### src/rtl/byte_word_packer.sv
// byte_word_packer
// Collects consecutive ingress bytes into one little-endian word of BYTES
// lanes and presents it on a registered valid/ready egress. A byte flagged
// last closes a short word early. Lanes that were not filled read zero on
// both data and keep.
module byte_word_packer #(
  parameter int BYTES = 4
) (
  input  logic               clk,
  input  logic               rst_n,
  input  logic               i_valid_i,
  input  logic [7:0]         i_data_i,
  input  logic               i_last_i,
  output logic               i_ready_o,
  input  logic               e_ready_i,
  output logic               e_valid_o,
  output logic [8*BYTES-1:0] e_data_o,
  output logic [BYTES-1:0]   e_keep_o,
  output logic               e_last_o
);

  localparam int CW = (BYTES > 1) ? $clog2(BYTES) : 1;
  localparam logic [CW-1:0] LAST_LANE = CW'(BYTES - 1);

  logic [CW-1:0]        r_cnt;
  logic [8*BYTES-1:0]   r_acc;
  logic [BYTES-1:0]     r_keep_acc;
  logic                 r_valid;
  logic [8*BYTES-1:0]   r_data;
  logic [BYTES-1:0]     r_keep;
  logic                 r_last;

  logic                 w_ready;
  logic                 w_accept;
  logic                 w_pop;
  logic                 w_complete;
  logic [8*BYTES-1:0]   w_acc_new;
  logic [BYTES-1:0]     w_keep_new;

  // Ready only looks at the egress slot: free, or being drained this cycle.
  assign w_ready    = !r_valid || e_ready_i;
  assign w_accept   = i_valid_i && w_ready;
  assign w_pop      = r_valid && e_ready_i;
  assign w_complete = w_accept && ((r_cnt == LAST_LANE) || i_last_i);

  // Accumulator and keep mask with the incoming byte merged into lane r_cnt.
  always_comb begin
    w_acc_new  = r_acc;
    w_keep_new = r_keep_acc;
    w_acc_new[int'(r_cnt)*8 +: 8] = i_data_i;
    w_keep_new[r_cnt]             = 1'b1;
  end

  // Lane counter and partial-word accumulator.
  always_ff @(posedge clk or negedge rst_n) begin
    if (!rst_n) begin
      r_cnt      <= '0;
      r_acc      <= '0;
      r_keep_acc <= '0;
    end else if (w_accept) begin
      if (w_complete) begin
        r_cnt      <= '0;
        r_acc      <= '0;
        r_keep_acc <= '0;
      end else begin
        r_cnt      <= r_cnt + CW'(1);
        r_acc      <= w_acc_new;
        r_keep_acc <= w_keep_new;
      end
    end
  end

  // Egress register: a completing byte always wins, since it is only
  // accepted when the slot is empty or being popped in the same cycle.
  always_ff @(posedge clk or negedge rst_n) begin
    if (!rst_n) begin
      r_valid <= 1'b0;
      r_data  <= '0;
      r_keep  <= '0;
      r_last  <= 1'b0;
    end else if (w_complete) begin
      r_valid <= 1'b1;
      r_data  <= w_acc_new;
      r_keep  <= w_keep_new;
      r_last  <= i_last_i;
    end else if (w_pop) begin
      r_valid <= 1'b0;
    end
  end

  assign i_ready_o = w_ready;
  assign e_valid_o = r_valid;
  assign e_data_o  = r_data;
  assign e_keep_o  = r_keep;
  assign e_last_o  = r_last;

endmodule

### config.mk
export PLATFORM = ihp-sg13g2
export DESIGN_NAME = byte_word_packer
export DESIGN_NICKNAME = d
export VERILOG_FILES = /design/src/rtl/byte_word_packer.sv
export SDC_FILE = /design/constraint.sdc
export NUM_CORES = 1
export LEC_CHECK = 0
export BUFFER_PORTS_ARGS = -buffer_cell sg13g2_buf_2
export CAP_MARGIN = 15
export CELL_PAD_IN_SITES_DETAIL_PLACEMENT = 1
export CELL_PAD_IN_SITES_GLOBAL_PLACEMENT = 1
export CORE_ASPECT_RATIO = 2
export CORE_MARGIN = 25
export CORE_UTILIZATION = 51
export DETAILED_ROUTE_END_ITERATION = 7
export HOLD_SLACK_MARGIN = 0.12
export PLACE_DENSITY_LB_ADDON = 0.1
export SETUP_SLACK_MARGIN = 0.2
export SYNTH_ARGS = -nofsm -noshare
export SYNTH_HDL_FRONTEND = slang
export SYNTH_SLANG_ARGS = --single-unit
### constraint.sdc
create_clock -name clk -period 2 [get_ports clk]
set_input_delay 0.1 -clock clk [delete_from_list [all_inputs] [get_ports clk]]
set_output_delay 0.1 -clock clk [all_outputs]
set_load 0.01 [all_outputs]
==> metrics.txt, run 1 <==
CP Cell Sequence=buf_1 -> a21o_1 -> and3_1 -> buf_2 -> buf_2 -> mux2_1; FF+latch count, synth=76; CTS Root Cell=buf_8; outcome=finished, violations left; number of iterations in the first detailed-routing pass=5; Worst EP required=2.17 ns; Final Hold Fails=0; Post-Syn Instances=330; All-Layer GR Usage=6.94%; Internal=4.54 mW; Hold Worst Slack=0.163 ns; row cnt=42; Worst path most repeated cell=buf_2; worst-path fanout max=8; area grow syn2layout=20.1%; sequential cell fraction of total power=50.7%; failing checks=fanout limit; Worst Path Buf+Inv=3; Synth warnings=1; Sw Ratio=20.8%; Hold WC Path Type=in -> reg; max-fanout violation count=1; Die X=131 um; Setup Buffers After CTS=0; Cell Pwr Density=705 mW/mm^2; clock-pin transition on the worst setup and hold timing paths=0.03 ns; Worst R2R Setup Slack=0.60 ns; share of post-route cells with drive strength above 1=18.2%; launch point of the worst reg-to-reg path=r_cnt[1]$_DFFE_PN0P_; largest net degree at the start of global routing=17; Most used DFF post-synth=dfrbpq_1; CP Capture Type=flip-flop; Synth Net Count=343; CP delay by family, top=buffers and inverters; DIE AREA=0.0280 mm^2; FF-to-FF End=e_data_o[19]$_DFFE_PN0P_; clk sink count=76; critical path arrival=1.57 ns; combinational fraction of design power=19.8%; vias per inst=6.41; final WL=13800 um; min Tclk post-route=1.40 ns; Routed WL per cell=32.1 um; Synth top cells by count=dfrbpq_1 (76), mux2_1 (68), o21ai_1 (32); initial core utilization=52.8%; crit path from=r_cnt[1]$_DFFE_PN0P_; most frequent cell after synthesis=dfrbpq_1; Startpoint Class=flip-flop; Final Util=63.5%; first-pass GRT wire length=21100 um; CP Class=reg -> reg; RSZ-0062 raised after global routing=no; area of the core=0.0128 mm^2; hpwl dp=10200 um; distinct cell type count after synthesis=24; Worst-Skew Late Latency=0.30 ns; setup_tns=0 ns; final setup skew=0.0141 ns; Slowest-stage cell, CP=and3_1; NetSw=1.19 mW; Final Cell Area=0.00812 mm^2; initial antenna violation count=0; vias in the first global route=2947; CTS Buf Count=17; DRT antenna net count=0; worst reg2reg path depth=6; antenna cells=0; Final GP Congestion=0.501; Worst-Margin Slew=0.395 ns; Well Taps=0; Relative slew margins=84.3%; VDD IR max=13900 uV; area post-placement=0.00719 mm^2; DRC Markers=0; DR vias=2748; fin nets=440; Clock Power Share=29.5%; top area cells in the synthesized netlist=dfrbpq_1 (55%), mux2_1 (18%), o21ai_1 (4.3%); Max Slew Vio Count=0; clock tree buffer depth=2; Die Height=213 um; critical path depth=6; Leak=315 nW; Final Cycle Share=70.0%; H-tree depth=4; Congestion Overflow GR=0; synthesized cell area=0.00677 mm^2; Synth area leader=dfrbpq_1; # port buffers=51; I/O pin count=52; Max stage delay on crit path=0.25 ns; CTS tree=done; share of the synthesized area in the top cell type=55.0%; register area share after synthesis=55.0%; final setup fails=0; Post-Syn Area per Cell=20.5 um^2; critical path endpoint=e_data_o[19]$_DFFE_PN0P_; Max Clk Rate=714 MHz; Max Cap Violations=0; initial DRC count=153
==> tightest hold or removal path, cell delays in order <==
cell and delay (ns):
buf_2 0.06, a21o_1 0.09, nand3_1 0.10, nand2_1 0.07
==> logic make-up after synthesis <==
| group | count (synthesis) | share of synthesized area (%) |
|---|---|---|
| DFF | 76 | 55.0 |
| and+or+nand+nor | 105 | 14.6 |
| buffers and inverters | 41 | 6.65 |
| AOI/OAI and AO/OA | 40 | 5.50 |
| muxes | 68 | 18.2 |
==> cell usage in the layout (no fill, tap or decap) <==
| cell type | count |
|---|---|
| inv_4 | 1 |
| nand3_1 | 21 |
| or2_1 | 2 |
| nand2b_1 | 1 |
| dlygate4sd3_1 | 10 |
| o21ai_1 | 32 |
| mux2_1 | 68 |
| nor2_1 | 4 |
| a21o_1 | 2 |
| buf_1 | 36 |
| nor2b_1 | 29 |
| nor3_2 | 1 |
| a21oi_1 | 5 |
| a22oi_1 | 1 |
| nor2b_2 | 1 |
| buf_8 | 1 |
| dfrbpq_1 | 76 |
| nand2_1 | 11 |
| buf_2 | 58 |
| inv_1 | 18 |
| and2_1 | 9 |
| and3_1 | 2 |
| nand4_1 | 24 |
| buf_16 | 16 |
==> what timing repair did <==
item,CTS,global route
hold buffers,10,0
gates resized for setup,0,0
hold endpoints to repair,18,0
setup endpoints to repair,0,0
==> sequential cells by signal (all words and copies together), names as in the netlist <==
| signal | cells |
|---|---|
| e_valid_o | 1 |
| e_last_o | 1 |
| e_data_o | 32 |
| r_acc | 32 |
| e_keep_o | 4 |
| r_cnt | 2 |
| r_keep_acc | 4 |
==> area by class of cell <==
cell class / count / area [um^2]
Clock buffer: 17 / 749
Fill cell: 761 / 4680
Inverter: 15 / 87.1
Clock inverter: 4 / 21.8
Multi-Input combinational cell: 213 / 2590
Sequential cell: 76 / 3720
Timing Repair Buffer: 104 / 951
==> worst min path at each step <==
stage	end	start	slack [ns]	depth (start not counted)
global placement	r_acc[28]$_DFFE_PN0P_	r_acc[28]$_DFFE_PN0P_	0.26	1
global route	e_valid_o$_DFFE_PN0P_	i_last_i	0.16	4
CTS	e_valid_o$_DFFE_PN0P_	i_last_i	0.13	4
finish	e_valid_o$_DFFE_PN0P_	i_last_i	0.16	4
floorplan	e_data_o[0]$_DFFE_PN0P_	rst_n	0.20	0
detailed placement	r_acc[30]$_DFFE_PN0P_	r_acc[30]$_DFFE_PN0P_	0.27	1
==> power groups by stage <==
stage          logic [mW]  registers [mW]  clock network (mW)
6_report             1.13            2.90                1.69
5_1_grt              1.25            2.94                1.77
4_1_cts              1.16            2.91                1.71
3_5_place_dp         1.13            2.92                   0
3_3_place_gp         1.11            2.91                   0
2_1_floorplan       0.714            2.93                   0
==> through the flow <==
stage / setup WS (ns) / total power [mW] / instances
2_1_floorplan: 0.996 / 3.64 / 330
4_1_cts: 0.556 / 5.78 / 429
5_1_grt: 0.474 / 5.96 / 429
3_5_place_dp: 0.602 / 4.06 / 398
6_report: 0.600 / 5.73 / 429
3_3_place_gp: 0.660 / 4.02 / 398
==> per-layer routing <==
| metal | GRT usage [%] | vias to the layer above | wire, um |
|---|---|---|---|
| Metal1 | - | 1420 | - |
| Metal2 | 19.5 | 1277 | 8010 |
| Metal3 | 9.47 | 51 | 5470 |
| Metal4 | 0 | 0 | 289 |
| Metal5 | 0 | - | 0 |
Note: power is estimated with default switching activity, not from simulation.
==> run 2: changes to the inputs <==
Settings changed: CORE_UTILIZATION 51 to 43.
Clock period 2 ns to 1.21 ns, I/O delays scaled along.
==> metrics.txt, run 2 (synthesis gave the netlist of run 1 again) <==
CTS Buf Count=17; min Tclk post-route=0.996 ns; FF-to-FF End=e_data_o[31]$_DFFE_PN0P_; Startpoint Class=input port; area grow syn2layout=30.1%; Max Slew Vio Count=0; Relative slew margins=87.9%; # port buffers=51; hold path cells=4; Final GP Congestion=0.518; area post-placement=0.00737 mm^2; VDD IR max=12100 uV; Final Hold Fails=0; critical path arrival=1.17 ns; vias in the first global route=3016; DR vias=2871; outcome=finished, violations left; Final Cell Area=0.00880 mm^2; Worst EP required=1.38 ns; largest net degree at the start of global routing=17; share of post-route cells with drive strength above 1=24.5%; CTS Root Cell=buf_8; Cell Pwr Density=1110 mW/mm^2; DIE AREA=0.0315 mm^2; CP Class=in -> reg; initial core utilization=44.3%; hpwl dp=10800 um; All-Layer GR Usage=6.46%; Max Cap Violations=0; Die X=139 um; launch point of the worst reg-to-reg path=r_cnt[1]$_DFFE_PN0P_; Congestion Overflow GR=0; clock tree buffer depth=2; I/O pin count=52; Die Height=227 um; vias per inst=6.21; Worst Hold Path EP=r_acc[3]$_DFFE_PN0P_; Leak=437 nW; number of iterations in the first detailed-routing pass=4; clock-pin transition on the worst setup and hold timing paths=0.03 ns; DRT antenna net count=0; initial DRC count=144; clk sink count=76; antenna cells=0; row cnt=46; Routed WL per cell=31.7 um; min-delay src=i_valid_i; worst-path fanout max=6; max-fanout violation count=1; worst reg2reg path depth=5; Worst R2R Setup Slack=0.22 ns; H-tree depth=4; Final Cycle Share=82.3%; Hold WC Path Type=in -> reg; highest-count cells in the layout ignoring fill and taps=dfrbpq_1 (74), mux2_1 (68), buf_2 (64); first-pass GRT wire length=22100 um; final setup skew=0.00405 ns; CTS tree=done; Worst-Margin Slew=0.302 ns; failing checks=fanout limit; Hold Worst Slack=0.173 ns; Worst-Skew Late Latency=0.29 ns; CP Capture Type=flip-flop; Max Clk Rate=1000 MHz; Well Taps=0; setup_tns=0 ns; final setup fails=0; RSZ-0062 raised after global routing=yes; commonest non-fill, non-tap cell in the layout=dfrbpq_1; DRC Markers=0; area of the core=0.0153 mm^2; fin nets=473; final WL=14600 um; initial antenna violation count=0
==> run 2: changes by cell type in the layout (fill, tap and decap cells not counted), sizes merged <==
| cell | previous run | this run |
|---|---|---|
| buf | 111 | 138 |
| dlygate4sd3 | 10 | 16 |
==> run 2: routing by layer <==
layer	GRT usage (%)	vias up	routed length, um	part of all wire (%)
Metal4	0.203	0	589	4.0
Metal2	17.6	1324	8250	56
Metal5	0	-	0	0
Metal3	9.08	58	5790	40
Metal1	-	1489	-	-
==> run 2: worst max-delay path, stage by stage <==
cell and delay (ns):
dlygate4sd3_1 0.36, buf_2 0.12, a21o_1 0.10, and3_2 0.18
buf_8 0.09, buf_4 0.11, mux2_1 0.16
==> run 2: final cells by class <==
class	count	area (um^2)
timing repair buffer	137	1610
inverter	15	87.1
fill	927	6470
clock buffer	17	749
multi-input combinational	213	2600
clock inverter	4	21.8
sequential	76	3730
==> run 2: worst max-delay path by stage <==
| stage | from | cells after the start | end | slack, ns |
|---|---|---|---|---|
| floorplan | e_valid_o$_DFFE_PN0P_ | 8 | e_data_o[25]$_DFFE_PN0P_ | 0.21 |
| global placement | r_cnt[1]$_DFFE_PN0P_ | 5 | e_data_o[10]$_DFFE_PN0P_ | 0.17 |
| finish | i_last_i | 7 | e_data_o[31]$_DFFE_PN0P_ | 0.21 |
| CTS | e_valid_o$_DFFE_PN0P_ | 6 | e_data_o[14]$_DFFE_PN0P_ | 0.19 |
| global route | r_cnt[0]$_DFFE_PN0P_ | 5 | e_data_o[28]$_DFFE_PN0P_ | 0.17 |
| detailed placement | r_cnt[1]$_DFFE_PN0P_ | 5 | e_data_o[10]$_DFFE_PN0P_ | 0.12 |
==> run 2: report_power, final <==
group | switching, mW | internal [mW]
Combinational | 0.918 | 1.25
Sequential | 0.301 | 4.50
Clock | 0.814 | 1.98
==> run 2: timing repair <==
| action | CTS | global route |
|---|---|---|
| cloned | 0 | 0 |
| hold endpoints to repair | 23 | 1 |
| setup buffers | 0 | 16 |
| pin swaps | 1 | 6 |
| endpoints found under the setup margin | 63 | 64 |
| gates resized for setup | 14 | 36 |
| hold buffers | 15 | 1 |
==> run 2: metrics by stage <==
stage               std cells  total power [mW]  util [%]  worst slack [ns]
detailed placement        409              6.81      48.3             0.122
finish                    462              9.77      57.6             0.214
global placement          409              6.75      48.3             0.165
CTS                       445              9.72      55.3             0.188
global route              462              10.2      57.6             0.172
floorplan                 330              6.02         -             0.206
==> run 3: changes to the inputs <==
Settings changed: CORE_UTILIZATION 43 to 48.
Clock period 1.21 ns to 1 ns, I/O delays scaled along.
==> metrics.txt, run 3 (synthesis gave the netlist of run 1 again) <==
Final Util=66.7%; RSZ-0062 raised after global routing=yes; CTS Root Cell=buf_8; CP Cell Sequence=a21o_1 -> and3_2 -> buf_8 -> buf_8 -> buf_16 -> mux2_1; Metal4 Resource Use GR=0.546%; combinational fraction of design power=22.9%; first-pass GRT wire length=23200 um; H-tree depth=4; outcome=finished, violations left; Worst Hold Path EP=e_valid_o$_DFFE_PN0P_; crit path from=r_cnt[0]$_DFFE_PN0P_; Well Taps=0; max-fanout violation count=1; min Tclk post-route=1.02 ns; # port buffers=51; final WL=15400 um; Die Height=218 um; Worst EP required=1.19 ns; PnR worst setup slack=-0.0238 ns; CP delay by family, top=buffers and inverters; area grow syn2layout=36.1%; CP Capture Type=flip-flop; fin nets=480; Startpoint Class=flip-flop; Final Cycle Share=102%; final setup skew=0.0208 ns; Final GP Congestion=0.502; Worst-Margin Slew=0.223 ns; Relative slew margins=91.1%; Die X=134 um; Max stage delay on crit path=0.21 ns; # placed instances=413; Worst R2R Setup Slack=-0.02 ns; setup_tns=-0.148 ns; Congestion Overflow GR=0; DIE AREA=0.0292 mm^2; Final Non-Filler Cells=480; Metal2 wire length=8770 um; largest net degree at the start of global routing=17; Worst path most repeated cell=buf_8; NetSw=2.59 mW; Max Cap Violations=0; Clock Power Share=29.4%; initial DRC count=213; DRC Markers=0; initial core utilization=49.0%; CTS Buf Count=17; vias per inst=6.27; antenna cells=0; FF-to-FF End=e_keep_o[0]$_DFFE_PN0P_; CTS tree=done; worst reg2reg path depth=6; I/O pin count=52; area of the core=0.0138 mm^2; failing checks=fanout limit, setup timing; Hold Worst Slack=0.106 ns; All-Layer GR Usage=7.34%; clock tree buffer depth=2; DR WL Metal4=650 um; DRT antenna net count=0; CP Class=reg -> reg; Fillers=806; Cell Pwr Density=1320 mW/mm^2; DR vias=3008; Max Clk Rate=977 MHz; commonest non-fill, non-tap cell in the layout=dfrbpq_1; worst-path fanout max=8; Max Slew Vio Count=0; Hold WC Path Type=in -> reg; Internal=9.60 mW; Slowest-stage cell, CP=dfrbpq_2; final setup fails=9; GR Util Metal3=9.95%; row cnt=44; critical path arrival=1.21 ns; Final Hold Fails=0; sequential cell fraction of total power=47.8%; initial antenna violation count=0; clk sink count=76; hpwl dp=10700 um; area post-placement=0.00750 mm^2; hold path cells=5; VDD IR max=14700 uV; GRT busiest layer=Metal2; number of iterations in the first detailed-routing pass=4; highest-count cells in the layout ignoring fill and taps=dfrbpq_1 (73), mux2_1 (68), buf_2 (63); Leak=328 nW; share of post-route cells with drive strength above 1=27.1%; min-delay src=e_ready_i; Sw Ratio=21.3%; clock-pin transition on the worst setup and hold timing paths=0.03 ns; Final Cell Area=0.00921 mm^2; Worst Path Buf+Inv=3; Metal3 WL=5960 um; Worst-Skew Late Latency=0.30 ns; launch point of the worst reg-to-reg path=r_cnt[0]$_DFFE_PN0P_; Routed WL per cell=32.0 um; vias in the first global route=3185; Metal2 Track Usage GR=20.0%
[run 3: cell types whose count changed in the layout (fill, tap and decap cells not counted), sizes merged]
cell	delta
buf	+13
dlygate4sd3	+5
[run 3: worst max-delay path by stage]
stage,end,slack [ns],cells past startpoint
after floorplan,e_data_o[25]$_DFFE_PN0P_,0.02,8
after global placement,r_acc[2]$_DFFE_PN0P_,-0.007,6
after detailed placement,r_acc[4]$_DFFE_PN0P_,-0.09,6
after CTS,e_data_o[3]$_DFFE_PN0P_,0.02,6
after global routing,e_data_o[17]$_DFFE_PN0P_,-0.009,6
final,e_keep_o[0]$_DFFE_PN0P_,-0.02,6
[run 3: power groups by stage]
| stage | Clock [mW] | Combinational (mW) | Sequential (mW) |
|---|---|---|---|
| after CTS | 3.61 | 2.73 | 5.83 |
| after global routing | 3.77 | 3.03 | 5.90 |
| after global placement | 0 | 2.40 | 5.80 |
| after floorplan | 0 | 1.49 | 5.86 |
| after detailed placement | 0 | 2.46 | 5.85 |
| final | 3.58 | 2.79 | 5.82 |
[run 3: area by class of cell]
cell class                      instances  area (um^2)  area share (%)
Clock inverter                          4         21.8           0.236
Inverter                               15         94.3            1.02
Timing Repair Buffer                  144         1910            20.7
Sequential cell                        76         3730            40.5
Multi-Input combinational cell        213         2630            28.6
Clock buffer                           28          829            9.00
[run 3: through the flow]
| stage | power (mW) | worst slack (ns) |
|---|---|---|
| after floorplan | 7.35 | 0.0163 |
| after global placement | 8.20 | -0.00661 |
| after detailed placement | 8.31 | -0.0891 |
| after CTS | 12.2 | 0.0196 |
| after global routing | 12.7 | -0.00891 |
| final | 12.2 | -0.0238 |
[run 3: tightest hold or removal path, stage by stage]
cell and delay [ns]:
buf_2 0.06, nor2b_2 0.06, inv_8 0.03, buf_4 0.12, nand2_1 0.05
[run 3: what timing repair did]
action,in CTS,in global routing
pin swaps,5,5
hold endpoints to repair,28,1
hold buffers,20,1
resized for setup,38,18
setup endpoints to repair,76,78
setup buffers,10,4
[run 3: metal layers]
metal,up-vias,share of wire [%]
Metal5,-,0
Metal2,1418,57
Metal3,71,39
Metal1,1519,-
Metal4,0,4.2
